--- config.mk ---
export PLATFORM = ihp-sg13g2
export DESIGN_NAME = alu_cmd_issuer
export DESIGN_NICKNAME = d
export VERILOG_FILES = /design/src/rtl/alu_cmd_issuer.sv
export SDC_FILE = /design/constraint.sdc
export NUM_CORES = 1
export LEC_CHECK = 0
export BUFFER_PORTS_ARGS = -buffer_cell sg13g2_buf_1
export CORE_MARGIN = 22
export CORE_UTILIZATION = 61
export CTS_BUF_LIST = sg13g2_buf_8
export CTS_CLUSTER_SIZE = 8
export DETAILED_ROUTE_END_ITERATION = 10
export GPL_TIMING_DRIVEN = 0
export PLACE_DENSITY = 0.87
export SLEW_MARGIN = 30
export SYNTH_ARGS = -nofsm -noshare
export SYNTH_HDL_FRONTEND = slang
export SYNTH_SLANG_ARGS = --single-unit
--- constraint.sdc ---
create_clock -name clk -period 3.5 [get_ports clk]
set_clock_uncertainty 0.2 [all_clocks]
set_input_delay 0.525 -clock clk [delete_from_list [all_inputs] [get_ports clk]]
set_output_delay 0.525 -clock clk [all_outputs]
set_load 0.01 [all_outputs]
--- src/rtl/alu_cmd_issuer.sv ---
// alu_cmd_issuer: takes tagged ALU commands and holds each one in a one-entry issue stage that
// drives an external combinational ALU. The ALU result, or an error for an unsupported opcode, is
// captured together with the command tag into a response FIFO. Responses leave in the order the
// commands were accepted.
//
// Parameters:
//   DEPTH  response FIFO entries (power of two, 2..16)
//   TAG_W  command tag width
//
// Ports:
//   clk, rst_n                      clock, synchronous active-low reset
//   cmd_valid/cmd_ready             command handshake
//   cmd_a, cmd_b, cmd_op, cmd_tag   command payload (op 000 = ADD, 011 = LT)
//   alu_a, alu_b, alu_opcode        operands and opcode to the ALU, zero while the stage is empty
//   alu_result                      combinational ALU result
//   rsp_valid/rsp_ready             response handshake
//   rsp_data, rsp_tag, rsp_err      FIFO head; rsp_err flags an unsupported opcode
//   issued_cnt                      count of accepted commands, wraps at 16 bits
//
// Build option: define ALU_CMD_LT_EN to support LT (3'b011). Without it LT returns an error.

module alu_cmd_issuer #(
    parameter int unsigned DEPTH = 4,
    parameter int unsigned TAG_W = 4
) (
    input  logic             clk,
    input  logic             rst_n,
    input  logic             cmd_valid,
    output logic             cmd_ready,
    input  logic [31:0]      cmd_a,
    input  logic [31:0]      cmd_b,
    input  logic [2:0]       cmd_op,
    input  logic [TAG_W-1:0] cmd_tag,
    output logic [31:0]      alu_a,
    output logic [31:0]      alu_b,
    output logic [2:0]       alu_opcode,
    input  logic [31:0]      alu_result,
    output logic             rsp_valid,
    input  logic             rsp_ready,
    output logic [31:0]      rsp_data,
    output logic [TAG_W-1:0] rsp_tag,
    output logic             rsp_err,
    output logic [15:0]      issued_cnt
);

    localparam int unsigned PtrW = (DEPTH > 1) ? $clog2(DEPTH) : 1;
    localparam int unsigned CntW = PtrW + 1;
    localparam logic [CntW-1:0] FullCnt = CntW'(DEPTH);
    localparam logic [2:0] OpAdd = 3'b000;
`ifdef ALU_CMD_LT_EN
    localparam logic [2:0] OpLt = 3'b011;
`endif

    // Issue stage
    logic             stage_valid_q;
    logic [31:0]      stage_a_q;
    logic [31:0]      stage_b_q;
    logic [2:0]       stage_op_q;
    logic [TAG_W-1:0] stage_tag_q;

    // Response FIFO
    logic [31:0]      fifo_data_q [DEPTH];
    logic [TAG_W-1:0] fifo_tag_q  [DEPTH];
    logic             fifo_err_q  [DEPTH];
    logic [PtrW-1:0]  wr_ptr_q;
    logic [PtrW-1:0]  rd_ptr_q;
    logic [CntW-1:0]  fifo_count_q;

    logic [15:0]      issued_cnt_q;

    logic             push;
    logic             pop;
    logic             accept;
    logic             op_supported;
    logic [31:0]      push_data;

    always_comb begin
        op_supported = (stage_op_q == OpAdd);
`ifdef ALU_CMD_LT_EN
        if (stage_op_q == OpLt) begin
            op_supported = 1'b1;
        end
`endif
    end

    assign rsp_valid = (fifo_count_q != '0);
    assign pop       = rsp_valid && rsp_ready;
    // A pop frees a slot in the same cycle, so a full FIFO still takes the staged command.
    assign push      = stage_valid_q && ((fifo_count_q < FullCnt) || pop);
    assign cmd_ready = !stage_valid_q || push;
    assign accept    = cmd_valid && cmd_ready;
    assign push_data = op_supported ? alu_result : 32'h0;

    assign alu_a      = stage_valid_q ? stage_a_q  : 32'h0;
    assign alu_b      = stage_valid_q ? stage_b_q  : 32'h0;
    assign alu_opcode = stage_valid_q ? stage_op_q : 3'b000;

    // FIFO storage is not reset; the head is masked to zero whenever the FIFO is empty.
    assign rsp_data = rsp_valid ? fifo_data_q[rd_ptr_q] : 32'h0;
    assign rsp_tag  = rsp_valid ? fifo_tag_q[rd_ptr_q]  : '0;
    assign rsp_err  = rsp_valid ? fifo_err_q[rd_ptr_q]  : 1'b0;

    assign issued_cnt = issued_cnt_q;

    always_ff @(posedge clk) begin
        if (!rst_n) begin
            stage_valid_q <= 1'b0;
            stage_a_q     <= 32'h0;
            stage_b_q     <= 32'h0;
            stage_op_q    <= 3'b000;
            stage_tag_q   <= '0;
            wr_ptr_q      <= '0;
            rd_ptr_q      <= '0;
            fifo_count_q  <= '0;
            issued_cnt_q  <= 16'h0;
        end else begin
            if (accept) begin
                stage_valid_q <= 1'b1;
                stage_a_q     <= cmd_a;
                stage_b_q     <= cmd_b;
                stage_op_q    <= cmd_op;
                stage_tag_q   <= cmd_tag;
                issued_cnt_q  <= issued_cnt_q + 16'd1;
            end else if (push) begin
                stage_valid_q <= 1'b0;
            end

            if (push) begin
                wr_ptr_q <= wr_ptr_q + PtrW'(1);
            end
            if (pop) begin
                rd_ptr_q <= rd_ptr_q + PtrW'(1);
            end

            unique case ({push, pop})
                2'b10:   fifo_count_q <= fifo_count_q + CntW'(1);
                2'b01:   fifo_count_q <= fifo_count_q - CntW'(1);
                default: fifo_count_q <= fifo_count_q;
            endcase
        end
    end

    always_ff @(posedge clk) begin
        if (push) begin
            fifo_data_q[wr_ptr_q] <= push_data;
            fifo_tag_q[wr_ptr_q]  <= stage_tag_q;
            fifo_err_q[wr_ptr_q]  <= !op_supported;
        end
    end

endmodule

# Yosys cells after proc, flatten, opt, wreduce, memory -nomap -nowiden
# Memories as Yosys holds them, arrays and structs flattened. A register that Yosys moved wholly into a read port is not among the register bits.
# Cells that the tools add are included.
op_classes:
  add_sub_neg: 5
  order_cmp: 1
  n_eq_ne: 2
  mux: 18
  n_reduce_logical: 11
op_table:
  columns: ["op", "count"]
  rows:
  - ["$mux W32", 4]
  - ["$add A16 B1 Y16 const B", 1]
  - ["$mux W2", 6]
  - ["$pmux W3 S2", 1]
  - ["$mux W1", 5]
  - ["$add A2 B1 Y2 const B", 2]
  - ["$mux W4", 1]
  - ["$reduce_bool A2 Y1", 2]
  - ["$add A3 B1 Y3 const B", 1]
  - ["$logic_and A1 B1 Y1", 3]
  - ["$logic_not A3 Y1", 1]
  - ["$lt A3 B3 Y1 const B", 1]
  - ["$mux W3", 1]
  - ["$reduce_bool A3 Y1", 1]
  - ["$sub A3 B1 Y3 const B", 1]
  - ["$eq A2 B1 Y1 const B", 1]
  - ["$eq A2 B2 Y1 const B", 1]
  - ["$logic_not A1 Y1", 2]
  - ["$logic_or A1 B1 Y1", 2]
word_totals:
  reg_bits: 95
  mem_bits_rw: 148
  in_bits: 107
  out_inout_bits: 122
  wordCells: 49
  n_memories: 3
memory_table:
  columns: ["memory", "depth", "word_bits", "read_ports", "rd_clocked_by_memory_dff", "write_ports", "line_no", "rtl"]
  rows:
  - ["fifo_data_q", 4, 32, 1, 1, 1, "62", "logic [31:0] fifo_data_q [DEPTH];"]
  - ["fifo_tag_q", 4, 4, 1, 1, 1, "63", "logic [TAG_W-1:0] fifo_tag_q [DEPTH];"]
  - ["fifo_err_q", 4, 1, 1, 1, 1, "64", "logic fifo_err_q [DEPTH];"]

# Depth between registers and ports, before layout
# Gate-level depths: netlist (run 1).
logic_depth:
  ltp_word: 7
  mapped_depth: 8
  ltp_nobuf: 4

# Worst setup path after synthesis (run 1)
# OpenSTA, ideal clock, no wires.
synth_timing:
  kind: "input port to output port"
  startpoint: "in rsp_ready"
  endpoint: "out cmd_ready"
  arrival_time_ns: 0.959
  t_required_ns: 2.775
  path_slack_ns: 1.816
  stages: 5
  path_buffers: 4
  path_cell_list: "buf_8 nand3b_1 buf_4 buf_16 buf_2"
synth_via:
  elab_chain_len: 4
synth_lines:
  columns: ["item", "line_no", "rtl"]
  rows:
  - ["start: declaration", "39", "input logic rsp_ready,"]
  - ["$logic_and A1 B1 Y1", "87", "assign pop = rsp_valid && rsp_ready;"]
  - ["$logic_or A1 B1 Y1", "89", "assign push = stage_valid_q && ((fifo_count_q < FullCnt) || pop);"]
  - ["$logic_and A1 B1 Y1", "89", null]
  - ["$logic_or A1 B1 Y1", "90", "assign cmd_ready = !stage_valid_q || push;"]
  - ["end: declaration", "29", "output logic cmd_ready,"]
# Every way passes these cells.

==> metrics.cfg, run 1 <==
[outcome]
status=complete, no violations

[final_layout]
n_fill_cell=1451
multi_input_area_mm2=0.007907
drive_gt1_share_pct=7.081
nets=1830
n_antenna_cell=0
seq_area_mm2=0.01200
utilization_pct=76.11
syn_to_final_growth_pct=23.79

[critical_path]
critPathCapture=rsp_tag[1]
crit_cells=7
startpoint_type=flop
cp.arrival_ns=2.02
cp_num_buf_inv=5
reg2regPathDepth=11
cp_common_cell=buf_1
cp.required_ns=2.77
crit_path_end_kind=output pin
slowest_delay_ns=0.37
cpLargestDelayFamily=buffers and inverters
cp_max_fo=8
r2r_start=fifo_count_q[2]
critPathKind=reg -> out
rrSetupSlack_ns=1.58
slowest_stage=buf_1
path_cells=buf_4 -> buf_1 -> buf_4 -> buf_1 -> mux4_1 -> and2_1 -> buf_1
rr_endpoint=stage_a_q[8]

[timing]
hold_violations=0
rsz0062_at_grt=false
period_needed_ns=2.742
tns_ns=0
fmax_ghz=0.3647
drv_slew=0
finalCritPeriodShare_pct=78.33
slew_headroom_pct=82.11
setup_viol=0
drv_fanout=0
worst_pin_slew_ns=0.4485

[clock_network]
cts-root-buf=buf_8
insertion_delay_ns=0.28
cts.hold.buffers_added=0
numCtsBuffers=40
htree_levels=3
cts_buffer_depth=3
cts_tree=built
postCtsSetupBuffers=0
post_cts_resized=0
path_clk_slew_ns=0.03
numClockSinks=245

[flow_run]
drv_cap=0

[logic_synthesis]
yosys.area.top_type_share_pct=56.74
syn_avg_cell_area_um2=18.82
synth.top_cells.by_area=dfrbpq_1, nand2_1, mux4_1, o21ai_1, and2_1
syn_area_mm2=0.02115
ys.flop_type=dfrbpq_1
synth-seq-area-share_pct=56.74
synth_top_area_cell=dfrbpq_1
synth_most_common_cell=dfrbpq_1
synth_seq_cells=245
ys_warn_count=1
synthTopCellsByCount=dfrbpq_1, nand2_1, o21ai_1
synth_cells=1124
yosysUniqueCellTypes=30

[worst_hold_path]
min_path_type=reg -> reg

[detailed_routing]
wl_metal3_um=20900
wl_metal4_um=1968
vias=9799
vias_per_cell=5.687
dr.pass1.iters=4
remaining_drc_errors=0
drt.antenna.violating_nets=0
wl_metal2_um=25330
drt-total-wl_um=48200
post_drt_wl_per_cell_um=27.97
drt_iter0_drc=575

[floorplan]
n_tap_cell=0
row_count=49
fp.dieH_um=230.2
io-pin-count=229
initial_utilization_pct=61.48
fp.dieW_um=230.2
dieArea_mm2=0.05300
core_area_mm2=0.03441

[pwr]
leakagePower_nw=672.4
power_density_mw_per_mm2=246.8
vdd_ir_drop_max_mv=5.400

[grt]
grt_pass1_wl_um=72620
grt_pass1_vias=9954
grt_overflow=0
track_usage_pct=12.02
antenna_found_initial=0
grt_start_max_net_pins=9

[placed_design]
port_buffers=226
gp_congestion=0.6162
dp_hpwl_um=37900

-- per-layer routing --
| metal | share of wire [%] | global-route usage, % | vias up |
|---|---|---|---|
| Metal1 | - | - | 5034 |
| Metal2 | 53 | 31.10 | 4474 |
| Metal4 | 4.1 | 0.3120 | 0 |
| Metal5 | 0 | 0 | - |
| Metal3 | 43 | 18.16 | 291 |
-- cell usage in the layout (no fill, tap or decap) --
cell type	synthesis	final
nand2b_1	2	2
a221oi_1	2	2
buf_1	29	342
nand3b_1	3	3
mux4_1	37	37
a21oi_2	5	5
nand4_1	9	9
a21oi_1	79	79
buf_16	1	1
buf_4	21	21
dfrbpq_1	245	245
or2_1	1	1
nor2b_1	3	3
nor3_1	3	3
nand3_1	77	77
buf_2	41	41
and2_1	109	109
nand2_1	241	241
nand2b_2	1	1
buf_8	11	53
or3_1	6	6
inv_1	8	8
o21ai_1	142	142
xor2_1	8	8
and4_1	3	3
and3_1	4	4
xnor2_1	4	4
mux2_1	16	16
tiehi	1	245
nor2_1	12	12
-- worst reg2reg max path, stage by stage (launching register included) --
cell	delay, ns
dfrbpq_1	0.18
buf_8	0.08
nand3b_1	0.05
buf_4	0.11
buf_16	0.07
buf_1	0.22
buf_8	0.14
buf_1	0.18
buf_4	0.16
buf_1	0.17
nand3_1	0.14
a21oi_1	0.08
-- cell type report --
cell class / count / area share [%]
timing repair buffer: 313 / 8.675
multi-input combinational: 767 / 30.20
clock buffer: 42 / 3.783
inverter: 8 / 0.1663
buffer: 103 / 4.552
tie: 245 / 6.790
sequential: 245 / 45.84
-- worst min-delay path by stage --
stage,endpoint,from,cells past startpoint
4_1_cts,fifo_data_q[2][13],fifo_data_q[2][13],2
3_3_place_gp,fifo_data_q[1][8],fifo_data_q[1][8],2
2_1_floorplan,fifo_data_q[1][0],fifo_data_q[1][0],2
5_1_grt,fifo_data_q[1][19],fifo_data_q[1][19],2
3_5_place_dp,fifo_data_q[2][13],fifo_data_q[2][13],2
6_report,fifo_data_q[0][13],fifo_data_q[0][13],2
-- state kept, by name, summed over array words and instances, names as in the netlist, 4 cells and up, named ones only --
| register | count |
|---|---|
| stage_a_q | 32 |
| stage_tag_q | 4 |
| issued_cnt | 16 |
| stage_b_q | 32 |
| fifo_tag_q | 16 |
| fifo_data_q | 128 |
| fifo_err_q | 4 |
-- stage by stage --
stage          hold WS, ns  setup slack, ns  instances  total power [W]  instance area (um2)
2_1_floorplan      0.06218            1.816       1368         0.004692                22920
4_1_cts            0.08440           0.7680       1723         0.006456                26190
6_report           0.08462           0.7584       1723         0.006462                26190
5_1_grt            0.09278           0.6871       1723         0.006648                26190
3_5_place_dp       0.07521            1.085       1681         0.004901                25190
3_3_place_gp       0.07048            1.663       1594         0.004840                24560
-- cells by family after synthesis --
family,after synthesis,share of synthesized area (%)
AND/OR/NAND/NOR,474,18.56
other,1,0.03431
multiplexers,53,8.037
XOR/XNOR,12,0.8235
AO/OA/AOI/OAI,228,9.959
flip-flops,245,56.74
buffers and inverters,111,5.841
-- power by group --
group | internal (W) | total (W) | switching [W]
Clock | 0.000885 | 0.00158 | 0.000695
Sequential | 0.00419 | 0.00429 | 0.000103
Combinational | 0.000268 | 0.000587 | 0.000319
(Power assumes the default switching activity.)
==> run 2, diff against run 1 <==
CORE_UTILIZATION = 52   (was 61)
PLACE_DENSITY = 0.78   (was 0.87)
clock period = 2.4 ns   (was 3.5 ns; I/O delays follow)
==> run 2 against run 1 <==
  * Non-clock buffer count stayed put
  * Sequential power is 46% higher
  * Design area hardly changed
  * Via count is 0.97% lower
  * Core utilization is 11 points lower
  * Die area is 14% higher
  * Final cell count stayed put
  * First-iteration DRC count is 3.3% lower
  * Global-route usage is 1.6 points lower
  * Clock-buffer cell count stayed put
  * Total power is 46% higher
  * Worst setup slack worse by 0.64 ns
  * Largest cell class unchanged
  * Largest power group unchanged
==> metrics.cfg, run 2 (same netlist as run 1, synthesis figures left out) <==
[clock_network]
cts.hold.buffers_added=0
numClockSinks=245
cts_buffer_depth=3
insertion_delay_ns=0.29
cts-root-buf=buf_8
path_clk_slew_ns=0.03
htree_levels=3
numCtsBuffers=40
postCtsSetupBuffers=0
cts_tree=built

[timing]
drv_fanout=0
setup_viol=0
rsz0062_at_grt=false
fmax_ghz=0.4377
tns_ns=0
slew_headroom_pct=85.06
worst_pin_slew_ns=0.3746
holdWs_ns=0.04108
period_needed_ns=2.285
finalCritPeriodShare_pct=95.19
drv_slew=0
hold_violations=0

[critical_path]
cp.required_ns=1.84
rr_endpoint=stage_a_q[12]
critPathKind=reg -> out
r2r_start=fifo_count_q[2]
crit_path_end_kind=output pin
reg2regPathDepth=11
rrSetupSlack_ns=0.48
cp_max_fo=8
cp.arrival_ns=1.72
startpoint_type=flop

[detailed_routing]
vias=9704
drt-total-wl_um=48450
drt_iter0_drc=556
dr.pass1.iters=5
post_drt_wl_per_cell_um=28.12
remaining_drc_errors=0
drt.antenna.violating_nets=0
vias_per_cell=5.632

[placed_design]
gp_congestion=0.6041
port_buffers=226
dp_hpwl_um=38270
dp_cells=1681

[final_layout]
n_antenna_cell=0
n_fill_cell=2029
final_common_cell=buf_1
final_cell_mix=buf_1, dfrbpq_1, tiehi
fin_cells=1723
largest_register=fifo_data_q
nets=1830
reg_top3=fifo_data_q (128), stage_a_q (32), stage_b_q (32)
largest_reg_flops=128
syn_to_final_growth_pct=23.84
drive_gt1_share_pct=7.371
utilization_pct=64.86

[grt]
grt_start_max_net_pins=9
grt_pass1_wl_um=73220
grt_pass1_vias=10080
antenna_found_initial=0
track_usage_pct=10.41
grt_overflow=0

[floorplan]
initial_utilization_pct=52.37
row_count=53
io-pin-count=229
core_area_mm2=0.04039
fp.dieW_um=245.7
dieArea_mm2=0.06036
fp.dieH_um=245.7
n_tap_cell=0

[worst_hold_path]
min-delay-start=cmd_b[13]
holdPathEnd=stage_b_q[13]
min_path_type=in -> reg
min_path_cells=3

[pwr]
power_density_mw_per_mm2=360.5
leakagePower_nw=1025
vdd_ir_drop_max_mv=7.202
total_power_w=0.009443

[flow_run]
drv_cap=0

[outcome]
status=complete, no violations

[run 2: cell types whose count changed in the layout (fill, tap and decap cells not counted)]
| cell | change |
|---|---|
| buf_1 | -5 |
| buf_2 | +5 |
[run 2: metrics by stage]
stage / setup WS [ns] / cell area (um2)
after global placement: 0.7583 / 24560
final: 0.1154 / 26190
after floorplan: 1.014 / 22920
after CTS: 0.05587 / 26190
after global routing: 0.01346 / 26190
after detailed placement: 0.1157 / 25190
[run 2: per-layer routing]
metal | wire [um] | GRT usage, % | share of wire, %
Metal4 | 1393 | 0.07164 | 2.9
Metal2 | 25400 | 26.11 | 52
Metal5 | 37 | 0 | 0.076
Metal3 | 21620 | 16.50 | 45
[run 2: worst max path at each step]
stage / start / slack (ns) / endpoint / cells past startpoint
floorplan: flop / 1.01 / rsp_data[10] / 4
global placement: flop / 0.76 / rsp_tag[1] / 5
detailed placement: flop / 0.12 / rsp_tag[0] / 7
CTS: stage_valid_q / 0.06 / alu_opcode[1] / 9
global route: flop / 0.01 / rsp_data[28] / 7
finish: flop / 0.12 / rsp_tag[0] / 7
[run 2: what timing repair did]
item	CTS	global route
resized for setup	4	1
endpoints found under the setup margin	24	16
hold endpoints to repair	0	0
[run 2: worst max-delay path: stages, from the launching register on]
cell and delay, ns:
dfrbpq_1 0.17, buf_2 0.10, buf_1 0.26, buf_1 0.24, buf_1 0.28, mux4_1 0.19, and2_1 0.08, buf_1 0.12
[run 2: power breakdown]
part | switching (W) | internal, W
clock | 0.00104 | 0.00129
combinational | 0.000462 | 0.000390
sequential | 0.000148 | 0.00611
[run 2: layout make-up]
type / count / area [um2] / share of cell area (%)
Buffer: 103 / 1192 / 4.551
Clock buffer: 42 / 990.7 / 3.782
Inverter: 8 / 43.55 / 0.1662
Multi-Input combinational cell: 767 / 7907 / 30.19
Sequential cell: 245 / 12000 / 45.82
Tie cell: 245 / 1778 / 6.788
Timing Repair Buffer: 313 / 2281 / 8.707
==> run 3, diff against run 2 <==
BUFFER_PORTS_ARGS = -buffer_cell sg13g2_buf_2   (was -buffer_cell sg13g2_buf_1)
CORE_UTILIZATION = 48   (was 52)
PLACE_DENSITY = 0.73   (was 0.78)
==> run 3 against run 2 <==
  * Clock power shrank 2%
  * Final cell count hardly changed
  * Via count down 1.4%
==> metrics.cfg, run 3 (same netlist as run 1, synthesis figures left out) <==
[outcome]
status=complete, no violations

[placed_design]
dp_hpwl_um=38350
dp_slack_ns=0.1141
port_buffers=226
gp_congestion=0.6065

[final_layout]
largest_reg_flops=128
final_cell_mix=buf_2, dfrbpq_1, tiehi
nets=1830
reg_top3=fifo_data_q (128), stage_a_q (32), stage_b_q (32)
drive_gt1_share_pct=20.53
largest_register=fifo_data_q
final_common_cell=buf_2
syn_to_final_growth_pct=25.73
n_antenna_cell=0

[clock_network]
htree_levels=3
insertion_delay_ns=0.27
cts_tree=built
numClockSinks=245
path_clk_slew_ns=0.03
numCtsBuffers=40
cts-root-buf=buf_8
cts_buffer_depth=3
cts.hold.buffers_added=0

[flow_run]
drv_cap=0

[critical_path]
cp.arrival_ns=1.67
slowest_stage=mux4_1
path_cells=buf_4 -> buf_2 -> buf_4 -> buf_2 -> mux4_1 -> and2_1 -> buf_2
crit_path_end_kind=output pin
cp_common_cell=buf_2
cp_num_buf_inv=5
critPathKind=reg -> out
startpoint_type=flop
cp.required_ns=1.84
slowest_delay_ns=0.28
cp_max_fo=8
rrSetupSlack_ns=0.50
cpLargestDelayFamily=buffers and inverters

[pwr]
leakagePower_nw=1204
clockPowerShare_pct=24.3
combPwrFrac_pct=9.3
swShare_pct=17.28
power_density_mw_per_mm2=354.4
p_switching_w=0.001628
vdd_ir_drop_max_mv=3.449
p_seq_share_pct=66.4
p_int_w=0.007795

[timing]
finalCritPeriodShare_pct=92.90
setup_viol=0
setup_ws_ns=0.1704
fmax_ghz=0.4485
rsz0062_at_grt=false
worst_pin_slew_ns=0.3786
tns_ns=0
hold_violations=0
slew_headroom_pct=84.90
drv_slew=0
period_needed_ns=2.230
drv_fanout=0

[floorplan]
n_tap_cell=0
row_count=55
fp.dieH_um=253.9
initial_utilization_pct=48.50
dieArea_mm2=0.06448
core_area_mm2=0.04361
io-pin-count=229
fp.dieW_um=253.9

[grt]
grt_pass1_wl_um=73610
antenna_found_initial=0
track_usage_pct=9.906
grt_overflow=0
grt_pass1_vias=10160
grt_start_max_net_pins=9

[detailed_routing]
dr.pass1.iters=4
remaining_drc_errors=0
drt.antenna.violating_nets=0
vias=9569
vias_per_cell=5.550
drt-total-wl_um=48830
drt_iter0_drc=427
post_drt_wl_per_cell_um=28.33

[worst_hold_path]
min_path_type=in -> reg

-- run 3: changes by cell type in the layout (fill, tap and decap cells not counted) --
| cell | change |
|---|---|
| buf_8 | -1 |
| inv_2 | +1 |
| inv_1 | +1 |
| buf_1 | -227 |
| buf_2 | +227 |
-- run 3: timing repair --
| item | 4_1_cts | 5_1_grt |
|---|---|---|
| setup endpoints to repair | 24 | 25 |
| cloned | 0 | 0 |
| gates resized for setup | 3 | 3 |
| setup buffers | 0 | 0 |
-- run 3: per-stage QoR --
step | hold slack, ns | std cells | cell area (um2) | util, % | power (W)
after floorplan | 0.06218 | 1368 | 22920 | - | 0.006842
final | 0.05554 | 1724 | 26600 | 60.99 | 0.009425
after global placement | 0.07100 | 1594 | 24970 | 57.27 | 0.007103
after detailed placement | 0.07592 | 1681 | 25600 | 58.71 | 0.007178
after global routing | 0.02102 | 1724 | 26600 | 60.99 | 0.009736
after CTS | 0.03324 | 1724 | 26590 | 60.97 | 0.009452
-- run 3: tightest hold or removal path, cell delays in order --
cell,delay (ns)
buf_2,0.06
nand3_1,0.03
a21oi_1,0.05
-- run 3: power groups by stage --
stage	combinational, W	sequential [W]	clock (W)
2_1_floorplan	0.000583	0.00626	0
6_report	0.000876	0.00626	0.00229
5_1_grt	0.000969	0.00629	0.00248
3_3_place_gp	0.000808	0.00630	0
3_5_place_dp	0.000864	0.00631	0
4_1_cts	0.000868	0.00626	0.00233
-- run 3: metal layers --
| metal | GRT usage (%) | vias to the layer above | wire (um) |
|---|---|---|---|
| Metal1 | - | 5015 | - |
| Metal2 | 23.95 | 4360 | 24720 |
| Metal3 | 16.21 | 194 | 22600 |
| Metal4 | 0.2973 | 0 | 1518 |
| Metal5 | 0 | - | 0 |
-- run 3: worst paths after layout --
check | startpoint | endpoint | depth (start not counted)
worst max register to register | fifo_count_q[2] | stage_a_q[19] | 11
worst min register to register | fifo_data_q[3][8] | fifo_data_q[3][8] | 2
worst max-delay path | flop | rsp_tag[1] | 7
worst min-delay path | cmd_b[3] | stage_b_q[3] | 3
-- run 3: layout make-up --
class                           count  area, um2
Clock inverter                      2      12.70
Timing Repair Buffer              313       2693
Clock buffer                       41      967.1
Multi-Input combinational cell    767       7907
Buffer                            103       1192
Fill cell                        2303      17010
Sequential cell                   245      12000
Inverter                            8      43.55
Tie cell                          245       1778
